--- src/rtl/keypad_pin_entry_if.sv ---
// keypad_pin_entry_if: keypad matrix lines plus the PIN/request signals handed to the lock controller.
interface keypad_pin_entry_if #(parameter int DIGITS = 1);
  localparam int DW = $clog2(DIGITS + 1);
  logic [3:0]          row_n;
  logic [3:0]          col_n;
  logic [4*DIGITS-1:0] pin;
  logic [4*DIGITS-1:0] npin;
  logic                enter;
  logic                rst_pin;
  logic                npin_mode;
  logic [DW-1:0]       digit_cnt;
  logic                key_valid;
  logic [3:0]          key_code;
  logic                key_err;
  modport slave (
    input  row_n,
    output col_n, pin, npin, enter, rst_pin, npin_mode, digit_cnt, key_valid, key_code, key_err
  );
  modport master (
    output row_n,
    input  col_n, pin, npin, enter, rst_pin, npin_mode, digit_cnt, key_valid, key_code, key_err
  );
endinterface

--- src/rtl/keypad_pin_entry.sv ---
// keypad_pin_entry: 4x4 keypad scanner with debounce, hex PIN buffer and stretched enter/rst_pin requests.
module keypad_pin_entry #(
  parameter int SCAN_DIV       = 1000,
  parameter int DEBOUNCE_SCANS = 8,
  parameter int PULSE_CYCLES   = 2097152,
  parameter int DIGITS         = 1
) (
  input logic               clk,
  input logic               rst_n,
  keypad_pin_entry_if.slave kp
);
  localparam int SW = $clog2(SCAN_DIV);
  localparam int CW = $clog2(DEBOUNCE_SCANS + 1);
  localparam int PW = $clog2(PULSE_CYCLES + 1);
  localparam int DW = $clog2(DIGITS + 1);
  localparam int BW = 4 * DIGITS;
  localparam logic [DW-1:0] DMAX = DW'(DIGITS);
  // indexed by {row, col}; '*' = E, '#' = F
  localparam logic [15:0][3:0] KEYMAP = {
    4'hD, 4'hF, 4'h0, 4'hE, 4'hC, 4'h9, 4'h8, 4'h7,
    4'hB, 4'h6, 4'h5, 4'h4, 4'hA, 4'h3, 4'h2, 4'h1};
  typedef enum logic [1:0] {SCAN, CONFIRM, HELD} state_t;

  logic [3:0]    r_row_s1, r_row_s2;
  logic [SW-1:0] r_div;
  logic [1:0]    r_col;
  logic [1:0]    r_hits;
  logic [3:0]    r_code;
  state_t        r_state;
  logic [CW-1:0] r_db_cnt;
  logic [3:0]    r_key;
  logic [BW-1:0] r_buf, r_pin, r_npin;
  logic [DW-1:0] r_digit_cnt;
  logic          r_npin_mode, r_enter, r_rst_pin, r_key_valid, r_key_err;
  logic [3:0]    r_key_code;
  logic [PW-1:0] r_pulse_cnt;

  logic [3:0] w_low;
  logic [2:0] w_ones;
  logic [1:0] w_row;
  logic [2:0] w_hits_sum;
  logic [1:0] w_hits;
  logic [3:0] w_code;
  logic       w_sample, w_done, w_none, w_single, w_same, w_accept, w_busy;

  assign w_low      = ~r_row_s2;
  assign w_ones     = 3'(w_low[0]) + 3'(w_low[1]) + 3'(w_low[2]) + 3'(w_low[3]);
  assign w_row      = w_low[0] ? 2'd0 : w_low[1] ? 2'd1 : w_low[2] ? 2'd2 : 2'd3;
  assign w_sample   = r_div == SW'(SCAN_DIV - 1);
  assign w_done     = w_sample && r_col == 2'd3;
  // intersection count saturates at 2: anything above one key is MULTI
  assign w_hits_sum = (r_col == 2'd0 ? 3'd0 : {1'b0, r_hits}) + w_ones;
  assign w_hits     = w_hits_sum > 3'd2 ? 2'd2 : w_hits_sum[1:0];
  assign w_code     = w_ones == 3'd1 ? KEYMAP[{w_row, r_col}] : r_code;
  assign w_none     = w_hits == 2'd0;
  assign w_single   = w_hits == 2'd1;
  assign w_same     = w_single && w_code == r_key;
  assign w_accept   = w_done && r_state == CONFIRM && w_same && r_db_cnt == CW'(DEBOUNCE_SCANS - 1);
  assign w_busy     = r_enter | r_rst_pin;

  always_ff @(posedge clk or negedge rst_n)
    if (!rst_n) begin
      r_row_s1 <= 4'hF;
      r_row_s2 <= 4'hF;
      r_div    <= '0;
      r_col    <= '0;
      r_hits   <= '0;
      r_code   <= '0;
    end else begin
      r_row_s1 <= kp.row_n;
      r_row_s2 <= r_row_s1;
      r_div    <= w_sample ? '0 : r_div + 1'b1;
      if (w_sample) begin
        r_col  <= r_col + 1'b1;
        r_hits <= w_hits;
        r_code <= w_code;
      end
    end

  always_ff @(posedge clk or negedge rst_n)
    if (!rst_n) begin
      r_state     <= SCAN;
      r_db_cnt    <= '0;
      r_key       <= '0;
      r_buf       <= '0;
      r_pin       <= '0;
      r_npin      <= '0;
      r_digit_cnt <= '0;
      r_npin_mode <= 1'b0;
      r_enter     <= 1'b0;
      r_rst_pin   <= 1'b0;
      r_key_valid <= 1'b0;
      r_key_err   <= 1'b0;
      r_key_code  <= '0;
      r_pulse_cnt <= '0;
    end else begin
      r_key_valid <= w_accept;
      r_key_err   <= 1'b0;
      if (w_busy) begin
        if (r_pulse_cnt == '0) {r_enter, r_rst_pin} <= 2'b00;
        else r_pulse_cnt <= r_pulse_cnt - 1'b1;
      end
      if (w_done)
        case (r_state)
          SCAN: if (w_single) begin
            r_state  <= CONFIRM;
            r_key    <= w_code;
            r_db_cnt <= CW'(1);
          end
          CONFIRM: if (!w_same || w_accept) begin
            r_state  <= w_accept ? HELD : SCAN;
            r_db_cnt <= '0;
          end else r_db_cnt <= r_db_cnt + 1'b1;
          HELD: if (!w_none) r_db_cnt <= '0;
          else if (r_db_cnt == CW'(DEBOUNCE_SCANS - 1)) begin
            r_state  <= SCAN;
            r_db_cnt <= '0;
          end else r_db_cnt <= r_db_cnt + 1'b1;
          default: r_state <= SCAN;
        endcase
      if (w_accept) begin
        r_key_code <= r_key;
        if (r_key == 4'hA) r_npin_mode <= ~r_npin_mode;
        else if (r_key == 4'hE) begin
          r_buf       <= '0;
          r_digit_cnt <= '0;
          r_npin_mode <= 1'b0;
        end else if (r_key == 4'hF) begin
          if (r_digit_cnt != DMAX || w_busy) r_key_err <= 1'b1;
          else begin
            r_buf       <= '0;
            r_digit_cnt <= '0;
            r_pulse_cnt <= PW'(PULSE_CYCLES - 1);
            if (r_npin_mode) begin
              r_npin      <= r_buf;
              r_rst_pin   <= 1'b1;
              r_npin_mode <= 1'b0;
            end else begin
              r_pin   <= r_buf;
              r_enter <= 1'b1;
            end
          end
        end else if (r_digit_cnt != DMAX) begin
          r_buf       <= BW'({r_buf, r_key});
          r_digit_cnt <= r_digit_cnt + 1'b1;
        end
      end
    end

  assign kp.col_n     = ~(4'b0001 << r_col);
  assign kp.pin       = r_pin;
  assign kp.npin      = r_npin;
  assign kp.enter     = r_enter;
  assign kp.rst_pin   = r_rst_pin;
  assign kp.npin_mode = r_npin_mode;
  assign kp.digit_cnt = r_digit_cnt;
  assign kp.key_valid = r_key_valid;
  assign kp.key_code  = r_key_code;
  assign kp.key_err   = r_key_err;
endmodule

--- src/flat_wrapper.sv ---
// flat-port wrapper written by rule: the top's interface ports become plain ports
module keypad_pin_entry_flat 
#(
  parameter int SCAN_DIV       = 1000,
  parameter int DEBOUNCE_SCANS = 8,
  parameter int PULSE_CYCLES   = 2097152,
  parameter int DIGITS         = 1
)
  (clk, rst_n, kp_row_n, kp_col_n, kp_pin, kp_npin, kp_enter, kp_rst_pin, kp_npin_mode, kp_digit_cnt, kp_key_valid, kp_key_code, kp_key_err);
  keypad_pin_entry_if #(.DIGITS(DIGITS)) kp_i ();
  input logic clk;
  input logic rst_n;
  input wire logic [$bits(kp_i.row_n)-1:0] kp_row_n;
  output wire logic [$bits(kp_i.col_n)-1:0] kp_col_n;
  output wire logic [$bits(kp_i.pin)-1:0] kp_pin;
  output wire logic [$bits(kp_i.npin)-1:0] kp_npin;
  output wire logic [$bits(kp_i.enter)-1:0] kp_enter;
  output wire logic [$bits(kp_i.rst_pin)-1:0] kp_rst_pin;
  output wire logic [$bits(kp_i.npin_mode)-1:0] kp_npin_mode;
  output wire logic [$bits(kp_i.digit_cnt)-1:0] kp_digit_cnt;
  output wire logic [$bits(kp_i.key_valid)-1:0] kp_key_valid;
  output wire logic [$bits(kp_i.key_code)-1:0] kp_key_code;
  output wire logic [$bits(kp_i.key_err)-1:0] kp_key_err;
  assign kp_i.row_n = kp_row_n;
  assign kp_col_n = kp_i.col_n;
  assign kp_pin = kp_i.pin;
  assign kp_npin = kp_i.npin;
  assign kp_enter = kp_i.enter;
  assign kp_rst_pin = kp_i.rst_pin;
  assign kp_npin_mode = kp_i.npin_mode;
  assign kp_digit_cnt = kp_i.digit_cnt;
  assign kp_key_valid = kp_i.key_valid;
  assign kp_key_code = kp_i.key_code;
  assign kp_key_err = kp_i.key_err;
  keypad_pin_entry #(.SCAN_DIV(SCAN_DIV), .DEBOUNCE_SCANS(DEBOUNCE_SCANS), .PULSE_CYCLES(PULSE_CYCLES), .DIGITS(DIGITS)) u_core (.clk(clk), .rst_n(rst_n), .kp(kp_i));
endmodule
--- config.mk ---
export PLATFORM = asap7
export DESIGN_NAME = keypad_pin_entry_flat
export DESIGN_NICKNAME = d
export VERILOG_FILES = /design/src/rtl/keypad_pin_entry_if.sv /design/src/rtl/keypad_pin_entry.sv /design/src/flat_wrapper.sv
export SDC_FILE = /design/constraint.sdc
export NUM_CORES = 1
export LEC_CHECK = 0
export BUFFER_PORTS_ARGS = -buffer_cell BUFx2_ASAP7_75t_R
export CORE_MARGIN = 2.5
export CORE_UTILIZATION = 50
export CORNER = WC
export CTS_CLUSTER_DIAMETER = 5
export DETAILED_ROUTE_END_ITERATION = 12
export PLACE_DENSITY_LB_ADDON = 0.05
export SYNTH_ARGS = -nofsm -noshare
export SYNTH_HDL_FRONTEND = slang
export SYNTH_SLANG_ARGS = --single-unit
--- constraint.sdc ---
# times in ps, capacitances in fF
create_clock -name clk -period 2110 [get_ports clk]
set_clock_uncertainty 5 [all_clocks]
set_input_delay 422 -clock clk [delete_from_list [all_inputs] [get_ports clk]]
set_output_delay 422 -clock clk [all_outputs]
set_load 0.5 [all_outputs]
==> flow_metrics.py, run 1 <==
metrics = {
    "run_status": {
        "status": "complete, no violations",
    },
    "clock_network": {
        "clk_pin_slew_worst_paths_ps": 38,
        "cts_buffer_depth": 2,
        "cts_tree": "built",
        "cts_root_buf": "BUFx4",
        "postCtsSetupBuffers": 0,
        "cts_hold_buf": 0,
        "cts_resized": 0,
        "numCtsBuffers": 9,
        "clock_sinks": 80,
        "clock_latency_ps": 95,
        "htreeDepth": 3,
    },
    "floorplanning": {
        "die_w_um": 16.6,
        "die_h_um": 16.6,
        "die-area_um2": 276,
        "initial_core_util": 0.515,
        "core.rowCount": 42,
        "core_um2": 131,
        "num_io_pins": 28,
    },
    "routing": {
        "ant_nets": 0,
        "drc": 0,
        "drt-initial-drc-count": 90,
        "vias": 4284,
        "wl_m2_um": 472,
        "wl_per_cell_um": 1.77,
        "avgViaCountPerCell": 6.64,
        "wl_m3_um": 577,
        "m4_length_um": 73,
        "drt-pass1-iter-count": 2,
        "routed_wl_um": 1140,
    },
    "worst_setup_path": {
        "cp_max_fo": 22,
        "worstPathArrival_ps": 1013,
        "critPathKind": "flip-flop to flip-flop",
        "required_ps": 2172,
        "worstSetupEndpointType": "flip-flop",
        "start_kind": "flip-flop",
    },
    "synth": {
        "syn_area_per_cell_um2": 0.149,
        "synth_common_cells": "DFFASRHQNx1 (80), INVx1 (48), NAND2x1 (33), OA21x2 (33), AND2x2 (29)",
        "yosysSeqAreaShare": 0.449,
        "synthTopCellsByArea": "DFFASRHQNx1 (45%), XNOR2x2 (6.4%), OA21x2 (5.0%), NAND2x1 (4.3%), AND2x2 (3.8%)",
        "synth.most_common_cell": "DFFASRHQNx1",
        "synthesis.instances": 454,
        "yosys.area.top_type": "DFFASRHQNx1",
        "netlist.area_leader.share": 0.449,
        "synth_cell_types": 42,
        "synth_area_um2": 67.5,
        "dominantRegCellSynth": "DFFASRHQNx1",
        "synth-warning-count": 1,
        "ys_ff_latch": 80,
        "synthArstFlopShare": 1.00,
    },
    "grt": {
        "grt_pass1_vias": 3918,
        "grt_overflow": 0,
        "grt_max_degree": 50,
        "grt_usage": 0.0516,
        "grt_pass1_wl_um": 1900,
    },
    "sta": {
        "worstMarginPinSlew_ps": 234,
        "rsz0062_at_grt": "false",
        "finalSetupTns_ps": 0,
        "fmax_mhz": 1050,
        "post-route-min-period_ps": 951,
        "slew_headroom": 0.267,
        "finalSetupViolations": 0,
        "finalCritPeriodShare": 0.451,
        "final_max_slew_viol_count": 0,
        "hold_viol_final": 0,
    },
    "cells_and_area": {
        "layout-drive-gt1-share": 0.337,
        "syn2layout_area_growth_pct": 12.2,
        "antennaDiodeCount": 0,
        "fin_area_um2": 75.8,
        "final_nets": 563,
    },
    "placed_design": {
        "gp_congestion": 0.534,
        "io_buffers": 27,
        "place_hpwl_um": 860,
        "placed_cell_area_um2": 74.0,
    },
    "power": {
        "ir_worst_vdd_mv": 0.300,
        "power_density_mw_per_mm2": 647,
        "p_leak_nw": 891,
    },
    "run": {
        "cap_viol_max_count": 0,
    },
    "hold_path": {
        "min_path_type": "flip-flop to flip-flop",
    },
}
==> flip-flops by register name (all words and copies together) (netlist names), 2 cells and up <==
signal              flops
u_core.kp.key_code      4
u_core.r_hits           2
u_core.r_col            2
u_core.r_row_s2         4
u_core.r_buf            4
u_core.r_db_cnt         4
u_core.r_div           10
u_core.r_state          2
u_core.r_pulse_cnt     22
u_core.r_code           4
u_core.kp.pin           4
u_core.kp.npin          4
u_core.r_key            4
u_core.r_row_s1         4
==> critical path, stage by stage, from the launching register on <==
cell and delay (ps):
DFFASRHQNx1 142, INVx1 43, FAx1 141, XOR2x2 86, NAND2x1 57, OA31x2 79, NAND3x1 26, AOI211x1 106
AND4x1 164, OR2x2 71
==> worst paths after layout <==
check / start / end / slack, ps / cells after the start
min: u_core.r_row_s1[3] / u_core.r_row_s2[3] / 63 / 1
max: u_core.r_row_s2[0] / u_core.r_pulse_cnt[11] / 1159 / 9
max reg2reg: u_core.r_row_s2[0] / u_core.r_pulse_cnt[11] / 1159 / 9
max in group asynchronous: rst_n / u_core.r_div[3] / 1533 / 2
min reg2reg: u_core.r_row_s1[3] / u_core.r_row_s2[3] / 63 / 1
min in group asynchronous: rst_n / u_core.kp.pin[2] / 357 / 1
==> cell type report <==
cell class / instances / area [um^2]
well taps: 84 / 2.45
clock inverters: 5 / 0.467
inverters: 48 / 2.10
tie cells: 80 / 3.50
fillers: 686 / 55.3
clock buffers: 11 / 1.30
repair buffers: 28 / 2.06
flip-flops and latches: 80 / 30.3
multi-input cells: 309 / 33.6
==> cells by family after synthesis <==
group,synth area share
simple gates,0.272
compound gates,0.142
flops,0.449
buf+inv,0.0529
xor+xnor,0.0808
fa+ha+maj,0.00302
other cells,0.000648
==> where the power goes <==
part | total, mW | switching (mW) | internal [mW] | leakage [nW]
sequential | 0.0206 | 0.000202 | 0.0203 | 153
combinational | 0.00561 | 0.00332 | 0.00158 | 708
clock | 0.0228 | 0.0129 | 0.00989 | 30.2
total | 0.0490 | 0.0164 | 0.0317 | 891
==> layout by cell type, fill, tap and decap left out, drive strengths merged, types with 7 or more instances in the layout <==
cell type / Yosys / layout
NAND2: 33 / 33
INV: 48 / 53
AO21: 17 / 17
OR2: 33 / 33
NOR2: 12 / 12
XNOR2: 27 / 27
AND4: 17 / 17
TIEHI: 1 / 80
DFFASRHQN: 80 / 80
BUF: 16 / 39
AND3: 22 / 22
OR3: 26 / 26
XOR2: 7 / 7
AOI21: 9 / 9
AND2: 29 / 29
OR5: 8 / 8
OA21: 33 / 33
==> per-stage QoR <==
stage	worst slack [ps]	power (mW)	instances	hold WS, ps	utilization
floorplan	1360	0.0257	533	62.2	-
global placement	1176	0.0268	629	63.5	0.565
detailed placement	1161	0.0269	629	64.0	0.565
CTS	1158	0.0494	645	63.0	0.578
global route	1117	0.0511	645	66.5	0.578
finish	1159	0.0490	645	63.3	0.578
==> per-layer routing <==
metal  part of all wire  up-vias  track usage
M1                    -     1657            -
M2                 0.41     2445        0.117
M3                 0.50      159        0.102
M4                0.064       23       0.0162
M5                0.017        0       0.0152
M6                    0        0            0
M7                    0        -            0
Power figures use the tool's default switching activity.
==> run 2, diff against run 1 <==
--- a/config.mk
+++ b/config.mk
@@ -5,6 +5,7 @@
 export SDC_FILE = /design/constraint.sdc
 export NUM_CORES = 1
 export LEC_CHECK = 0
+export ABC_AREA = 1
 export BUFFER_PORTS_ARGS = -buffer_cell BUFx2_ASAP7_75t_R
 export CORE_MARGIN = 2.5
 export CORE_UTILIZATION = 50
==> constraint.sdc (replaced) <==
# times in ps, capacitances in fF
create_clock -name clk -period 795 [get_ports clk]
set_clock_uncertainty 5 [all_clocks]
set_input_delay 159 -clock clk [delete_from_list [all_inputs] [get_ports clk]]
set_output_delay 159 -clock clk [all_outputs]
set_load 0.5 [all_outputs]
==> run 2 against run 1 <==
Compared with the run above: combinational power rose to 3.0 times the previous value; register-to-register slack lost 1100 ps; first-iteration DRC count up 29%; via count increased by 6.3%; sequential power grew to 2.6 times the previous value; die area rose by 3.7%; routed wire length is 5.9% higher; core utilization is 0.097 points higher; count of clock-buffer cells in the layout grew 3; sequential share of layout area is 2.1 points lower; non-clock buffer count grew 6; critical endpoint is now u_core.kp.npin[2]; largest cell class unchanged; highest routed layer unchanged.
==> flow_metrics.py, run 2 <==
metrics = {
    "floorplanning": {
        "initial_core_util": 0.515,
        "die_h_um": 16.9,
        "num_io_pins": 28,
        "die_w_um": 16.9,
        "die-area_um2": 286,
        "core_um2": 138,
        "core.rowCount": 43,
    },
    "placed_design": {
        "place_hpwl_um": 928,
        "gp_congestion": 0.534,
        "dp.cells": 705,
        "io_buffers": 27,
    },
    "sta": {
        "finalHoldWorstSlack_ps": 58.2,
        "hold_viol_final": 0,
        "final_max_slew_viol_count": 0,
        "fmax_mhz": 1340,
        "slew_headroom": 0.356,
        "finalSetupViolations": 0,
        "post-route-min-period_ps": 746,
        "worstMarginPinSlew_ps": 206,
        "finalCritPeriodShare": 0.939,
        "rsz0062_at_grt": "false",
    },
    "cells_and_area": {
        "syn2layout_area_growth_pct": 12.3,
        "final_cell_mix": "INVx1 (87), DFFASRHQNx1 (80), TIEHIx1 (80)",
        "largest_register_ffs": 22,
        "final_cells": 722,
        "top_regs": "u_core.r_pulse_cnt: 22 flops, u_core.r_div: 10 flops",
        "regMostFlops": "u_core.r_pulse_cnt",
        "final_nets": 640,
        "antennaDiodeCount": 0,
        "layout_commonest_cell": "INVx1",
        "layout-drive-gt1-share": 0.181,
        "fill_cells": 783,
    },
    "worst_setup_path": {
        "required_ps": 853,
        "slowest_stage": "DFFASRHQNx1",
        "path_buf_inv": 3,
        "path_cells": "INVx2 -> FAx1 -> BUFx3 -> AOI21x1 -> NAND2x2 -> INVx1 -> NAND2x1 -> OAI21x1 -> XOR2x2 -> NAND3x2 -> NOR2x2 -> NAND2x2 -> OAI21x1 -> NAND2x2",
        "slowest_delay_ps": 104,
        "r2r_setup_slack_ps": 49,
        "critPathKind": "flip-flop to flip-flop",
        "worstSetupEndpointType": "flip-flop",
        "start_kind": "flip-flop",
        "crit_family": "simple AND/OR/NAND/NOR gates",
        "worstPathArrival_ps": 805,
        "cp_max_fo": 13,
        "crit_top_cell": "NAND2x2",
    },
    "synth": {
        "synth_area_um2": 71.1,
        "synthArstFlopShare": 1.00,
        "synth_common_cells": "INVx1 (87), DFFASRHQNx1 (80), NAND2x1 (59)",
        "synth.most_common_cell": "INVx1",
        "syn_area_per_cell_um2": 0.136,
        "yosysSeqAreaShare": 0.427,
        "synthTopCellsByArea": "DFFASRHQNx1 (43%), NAND2x1 (7.3%), NOR2x1 (7.0%), OAI21x1 (5.7%), INVx1 (5.4%)",
        "ys_ff_latch": 80,
        "netlist.area_leader.share": 0.427,
        "dominantRegCellSynth": "DFFASRHQNx1",
        "synthesis.instances": 522,
        "synth-warning-count": 1,
        "synth_cell_types": 35,
        "yosys.area.top_type": "DFFASRHQNx1",
    },
    "routing": {
        "wl_per_cell_um": 1.68,
        "drt-pass1-iter-count": 3,
        "routed_wl_um": 1210,
        "drt-initial-drc-count": 116,
        "avgViaCountPerCell": 6.30,
        "ant_nets": 0,
        "vias": 4552,
        "drc": 0,
    },
    "hold_path": {
        "min_path_type": "primary input to flip-flop",
    },
    "power": {
        "p_leak_nw": 868,
        "power_density_mw_per_mm2": 1590,
        "ir_worst_vdd_mv": 0.747,
    },
    "grt": {
        "grt_pass1_wl_um": 2010,
        "grt_usage": 0.0537,
        "grt_pass1_vias": 4175,
        "grt_overflow": 0,
        "grt_max_degree": 44,
    },
    "clock_network": {
        "cts_buffer_depth": 2,
        "cts_resized": 0,
        "cts_root_buf": "BUFx4",
        "htreeDepth": 3,
        "clock_sinks": 80,
        "numCtsBuffers": 9,
        "clock_latency_ps": 93,
        "clk_pin_slew_worst_paths_ps": 34,
        "cts_hold_buf": 0,
        "cts_tree": "built",
    },
    "run": {
        "cap_viol_max_count": 0,
    },
    "run_status": {
        "status": "complete, no violations",
    },
}
run 2: cell types whose count changed after synthesis, sizes merged, moves of 7 or more:
cell,delta
NAND2,+33
XOR2,+9
NAND3,+14
INV,+46
OR2,-32
OR5,-7
AOI21,+15
AND4,-12
OA21,-26
NOR2,+47
XNOR2,-27
OAI21,+30
run 2: cell type report:
| class | instances | area, um^2 | area share |
|---|---|---|---|
| inverter | 94 | 4.24 | 0.0531 |
| tie | 80 | 3.50 | 0.0438 |
| timing repair buffer | 34 | 2.52 | 0.0316 |
| sequential | 80 | 30.3 | 0.380 |
| clock buffer | 14 | 1.52 | 0.0190 |
| tap | 86 | 2.51 | 0.0314 |
| multi-input combinational | 334 | 35.3 | 0.441 |
run 2: worst reg2reg max path: stages (launching register included):
cell and delay, ps:
DFFASRHQNx1 104, INVx2 32, FAx1 65, BUFx3 41
AOI21x1 47, NAND2x2 40, INVx1 34, NAND2x1 21
OAI21x1 39, XOR2x2 61, NAND3x2 46, NOR2x2 56
NAND2x2 69, OAI21x1 35, NAND2x2 24
run 2: metrics by stage:
| step | power (mW) | setup slack, ps | util | setup TNS, ps | instance area (um^2) |
|---|---|---|---|---|---|
| global route | 0.133 | 6.05 | 0.579 | 0 | 79.9 |
| global placement | 0.0728 | -16.2 | 0.566 | -107 | 78.1 |
| floorplan | 0.0697 | 38.9 | - | 0 | 74.5 |
| detailed placement | 0.0729 | -34.2 | 0.566 | -274 | 78.1 |
| finish | 0.127 | 48.7 | 0.579 | 0 | 79.9 |
| CTS | 0.128 | 32.2 | 0.578 | 0 | 79.7 |
run 2: logic make-up after synthesis:
group,after synthesis,share of synthesized area
AO/OA/AOI/OAI,92,0.144
XOR/XNOR,16,0.0361
buffers and inverters,107,0.0769
AND/OR/NAND/NOR,225,0.313
adder cells (fa/ha/maj),1,0.00287
other,1,0.000615
flip-flops,80,0.427
run 2: final timing paths:
path                                    start                  to  depth (start not counted)
min                               kp_row_n[3]  u_core.r_row_s1[3]                          1
max reg2reg                u_core.r_row_s2[0]   u_core.kp.npin[2]                         14
max                        u_core.r_row_s2[0]   u_core.kp.npin[2]                         14
max in group asynchronous               rst_n     u_core.r_div[0]                          2
min in group asynchronous               rst_n   u_core.kp.npin[1]                          1
min reg2reg                u_core.r_row_s1[3]  u_core.r_row_s2[3]                          1
run 2: metal layers:
layer  part of all wire  global-route usage  routed length, um
M2                 0.41               0.120                498
M3                 0.51               0.111                621
M4                0.058              0.0141                 70
M5                0.017              0.0148                 21
M6                    0                   0                  0
M7                    0                   0                  0
run 2: report_power, final:
| part | leakage [nW] | switching [mW] | internal, mW |
|---|---|---|---|
| clock | 25.2 | 0.0295 | 0.0262 |
| combinational | 690 | 0.0115 | 0.00491 |
| sequential | 153 | 0.000346 | 0.0539 |
run 2: timing repair:
item | 4_1_cts | 5_1_grt
setup endpoints to repair | 13 | 5
pin swaps | 1 | 1
setup buffers | 1 | 2
==> run 3, diff against run 2 <==
==> constraint.sdc (replaced) <==
# times in ps, capacitances in fF
create_clock -name clk -period 690 [get_ports clk]
set_clock_uncertainty 5 [all_clocks]
set_input_delay 138 -clock clk [delete_from_list [all_inputs] [get_ports clk]]
set_output_delay 138 -clock clk [all_outputs]
set_load 0.5 [all_outputs]
==> run 3 against run 2 <==
Compared with the run above: via count down 1.1%; core utilization is 0.93 points higher; clock power grew 26%; routed wire length is 2.4% lower; count of clock-buffer cells in the layout down 2; critical path type unchanged; critical endpoint is now u_core.r_pulse_cnt[2]; largest cell class unchanged; highest routed layer unchanged.
==> flow_metrics.py, run 3 (synthesis results as in run 2) <==
metrics = {
    "floorplanning": {
        "core_um2": 138,
        "die_h_um": 16.9,
        "core.rowCount": 43,
        "num_io_pins": 28,
        "die_w_um": 16.9,
        "initial_core_util": 0.515,
        "die-area_um2": 286,
    },
    "clock_network": {
        "cts_tree": "built",
        "cts_hold_buf": 0,
        "clk_pin_slew_worst_paths_ps": 40,
        "clock_sinks": 80,
        "htreeDepth": 3,
        "cts_root_buf": "BUFx4",
        "numCtsBuffers": 9,
        "cts_buffer_depth": 2,
        "clock_latency_ps": 95,
    },
    "hold_path": {
        "min_path_type": "primary input to flip-flop",
    },
    "worst_setup_path": {
        "path_buf_inv": 4,
        "critPathKind": "flip-flop to flip-flop",
        "required_ps": 750,
        "cp_max_fo": 9,
        "worstSetupEndpointType": "flip-flop",
        "worstPathArrival_ps": 729,
        "crit_family": "simple AND/OR/NAND/NOR gates",
        "path_cells": "INVx5 -> FAx1 -> BUFx3 -> AOI21x1 -> NAND2x2 -> AND2x2 -> INVx2 -> OAI21x1 -> XOR2x2 -> NAND3x2 -> NOR2x2 -> NAND2x2 -> BUFx3 -> NAND2x1",
        "slowest_stage": "DFFASRHQNx1",
        "slowest_delay_ps": 119,
        "r2r_setup_slack_ps": 21,
        "start_kind": "flip-flop",
    },
    "grt": {
        "grt_pass1_vias": 4294,
        "grt_overflow": 0,
        "grt_max_degree": 47,
        "grt_usage": 0.0525,
        "grt_pass1_wl_um": 1990,
    },
    "routing": {
        "wl_m2_um": 480,
        "wl_m3_um": 601,
        "ant_nets": 0,
        "avgViaCountPerCell": 6.15,
        "drt-pass1-iter-count": 2,
        "wl_per_cell_um": 1.62,
        "vias": 4501,
        "drt-initial-drc-count": 73,
        "drc": 0,
        "m4_length_um": 78,
        "routed_wl_um": 1180,
    },
    "cells_and_area": {
        "fin_area_um2": 81.2,
        "largest_register_ffs": 22,
        "layout-drive-gt1-share": 0.198,
        "multiInputGateArea_um2": 35.4,
        "antennaDiodeCount": 0,
        "syn2layout_area_growth_pct": 14.2,
        "register_area_um2": 30.3,
        "layout_commonest_cell": "INVx1",
        "fill_cells": 787,
        "top_regs": "u_core.r_pulse_cnt: 22 flops, u_core.r_div: 10 flops",
        "final_cells": 732,
        "final_cell_mix": "INVx1 (86), DFFASRHQNx1 (80), TIEHIx1 (80)",
        "final_nets": 648,
        "regMostFlops": "u_core.r_pulse_cnt",
    },
    "power": {
        "ir_worst_vdd_mv": 0.947,
        "power_density_mw_per_mm2": 1890,
        "p_leak_nw": 902,
    },
    "run": {
        "cap_viol_max_count": 0,
    },
    "sta": {
        "finalHoldWorstSlack_ps": 32.0,
        "worstMarginPinSlew_ps": 234,
        "fmax_mhz": 1500,
        "finalCritPeriodShare": 0.969,
        "rsz0062_at_grt": "true",
        "final_max_slew_viol_count": 0,
        "slew_headroom": 0.268,
        "hold_viol_final": 0,
        "post-route-min-period_ps": 669,
        "finalSetupViolations": 0,
    },
    "placed_design": {
        "dp.cells": 715,
        "place_hpwl_um": 929,
        "gp_congestion": 0.548,
        "placed_cell_area_um2": 79.1,
        "io_buffers": 27,
    },
    "run_status": {
        "status": "complete, no violations",
    },
}
## run 3: cell type report
type,instances,share of cell area
Sequential cell,80,0.374
Tie cell,80,0.0431
Multi-Input combinational cell,334,0.437
Inverter,94,0.0535
Tap cell,86,0.0309
Clock inverter,4,0.00377
Clock buffer,12,0.0181
Timing Repair Buffer,42,0.0402
## run 3: path summary, 6_finish.rpt
check,end,from,depth (start not counted)
worst max-delay path,u_core.r_pulse_cnt[2],u_core.r_row_s2[0],14
worst min-delay path,u_core.r_row_s1[3],kp_row_n[3],1
worst max register to register,u_core.r_pulse_cnt[2],u_core.r_row_s2[0],14
worst min register to register,u_core.r_row_s2[3],u_core.r_row_s1[3],1
max in group asynchronous,u_core.r_div[5],rst_n,2
min in group asynchronous,u_core.kp.npin[2],rst_n,1
## run 3: through the flow
step | power, mW | setup TNS [ps] | util | worst slack [ps]
final | 0.153 | 0 | 0.588 | 21.4
after global routing | 0.159 | -17.4 | 0.588 | -4.18
after CTS | 0.155 | 0 | 0.587 | 13.7
after detailed placement | 0.0845 | -791 | 0.574 | -36.7
after floorplan | 0.0805 | -195 | - | -35.3
after global placement | 0.0844 | -364 | 0.574 | -23.2
## run 3: layer usage
metal | share of wire | up-vias | global-route usage
M1 | - | 1805 | -
M2 | 0.41 | 2526 | 0.119
M3 | 0.51 | 149 | 0.105
M4 | 0.066 | 21 | 0.0152
M5 | 0.019 | 0 | 0.0164
M6 | 0 | 0 | 0
M7 | 0 | - | 0
## run 3: report_power, final
group | internal (mW) | switching, mW
sequential | 0.0620 | 0.000490
clock | 0.0327 | 0.0375
combinational | 0.00611 | 0.0134
## run 3: repair_timing
item	in CTS	in global routing
pin swaps	1	5
gates resized for setup	0	4
endpoints found under the setup margin	47	19
gates cloned	0	0
setup buffers	1	0
endpoints found under the hold margin	0	0
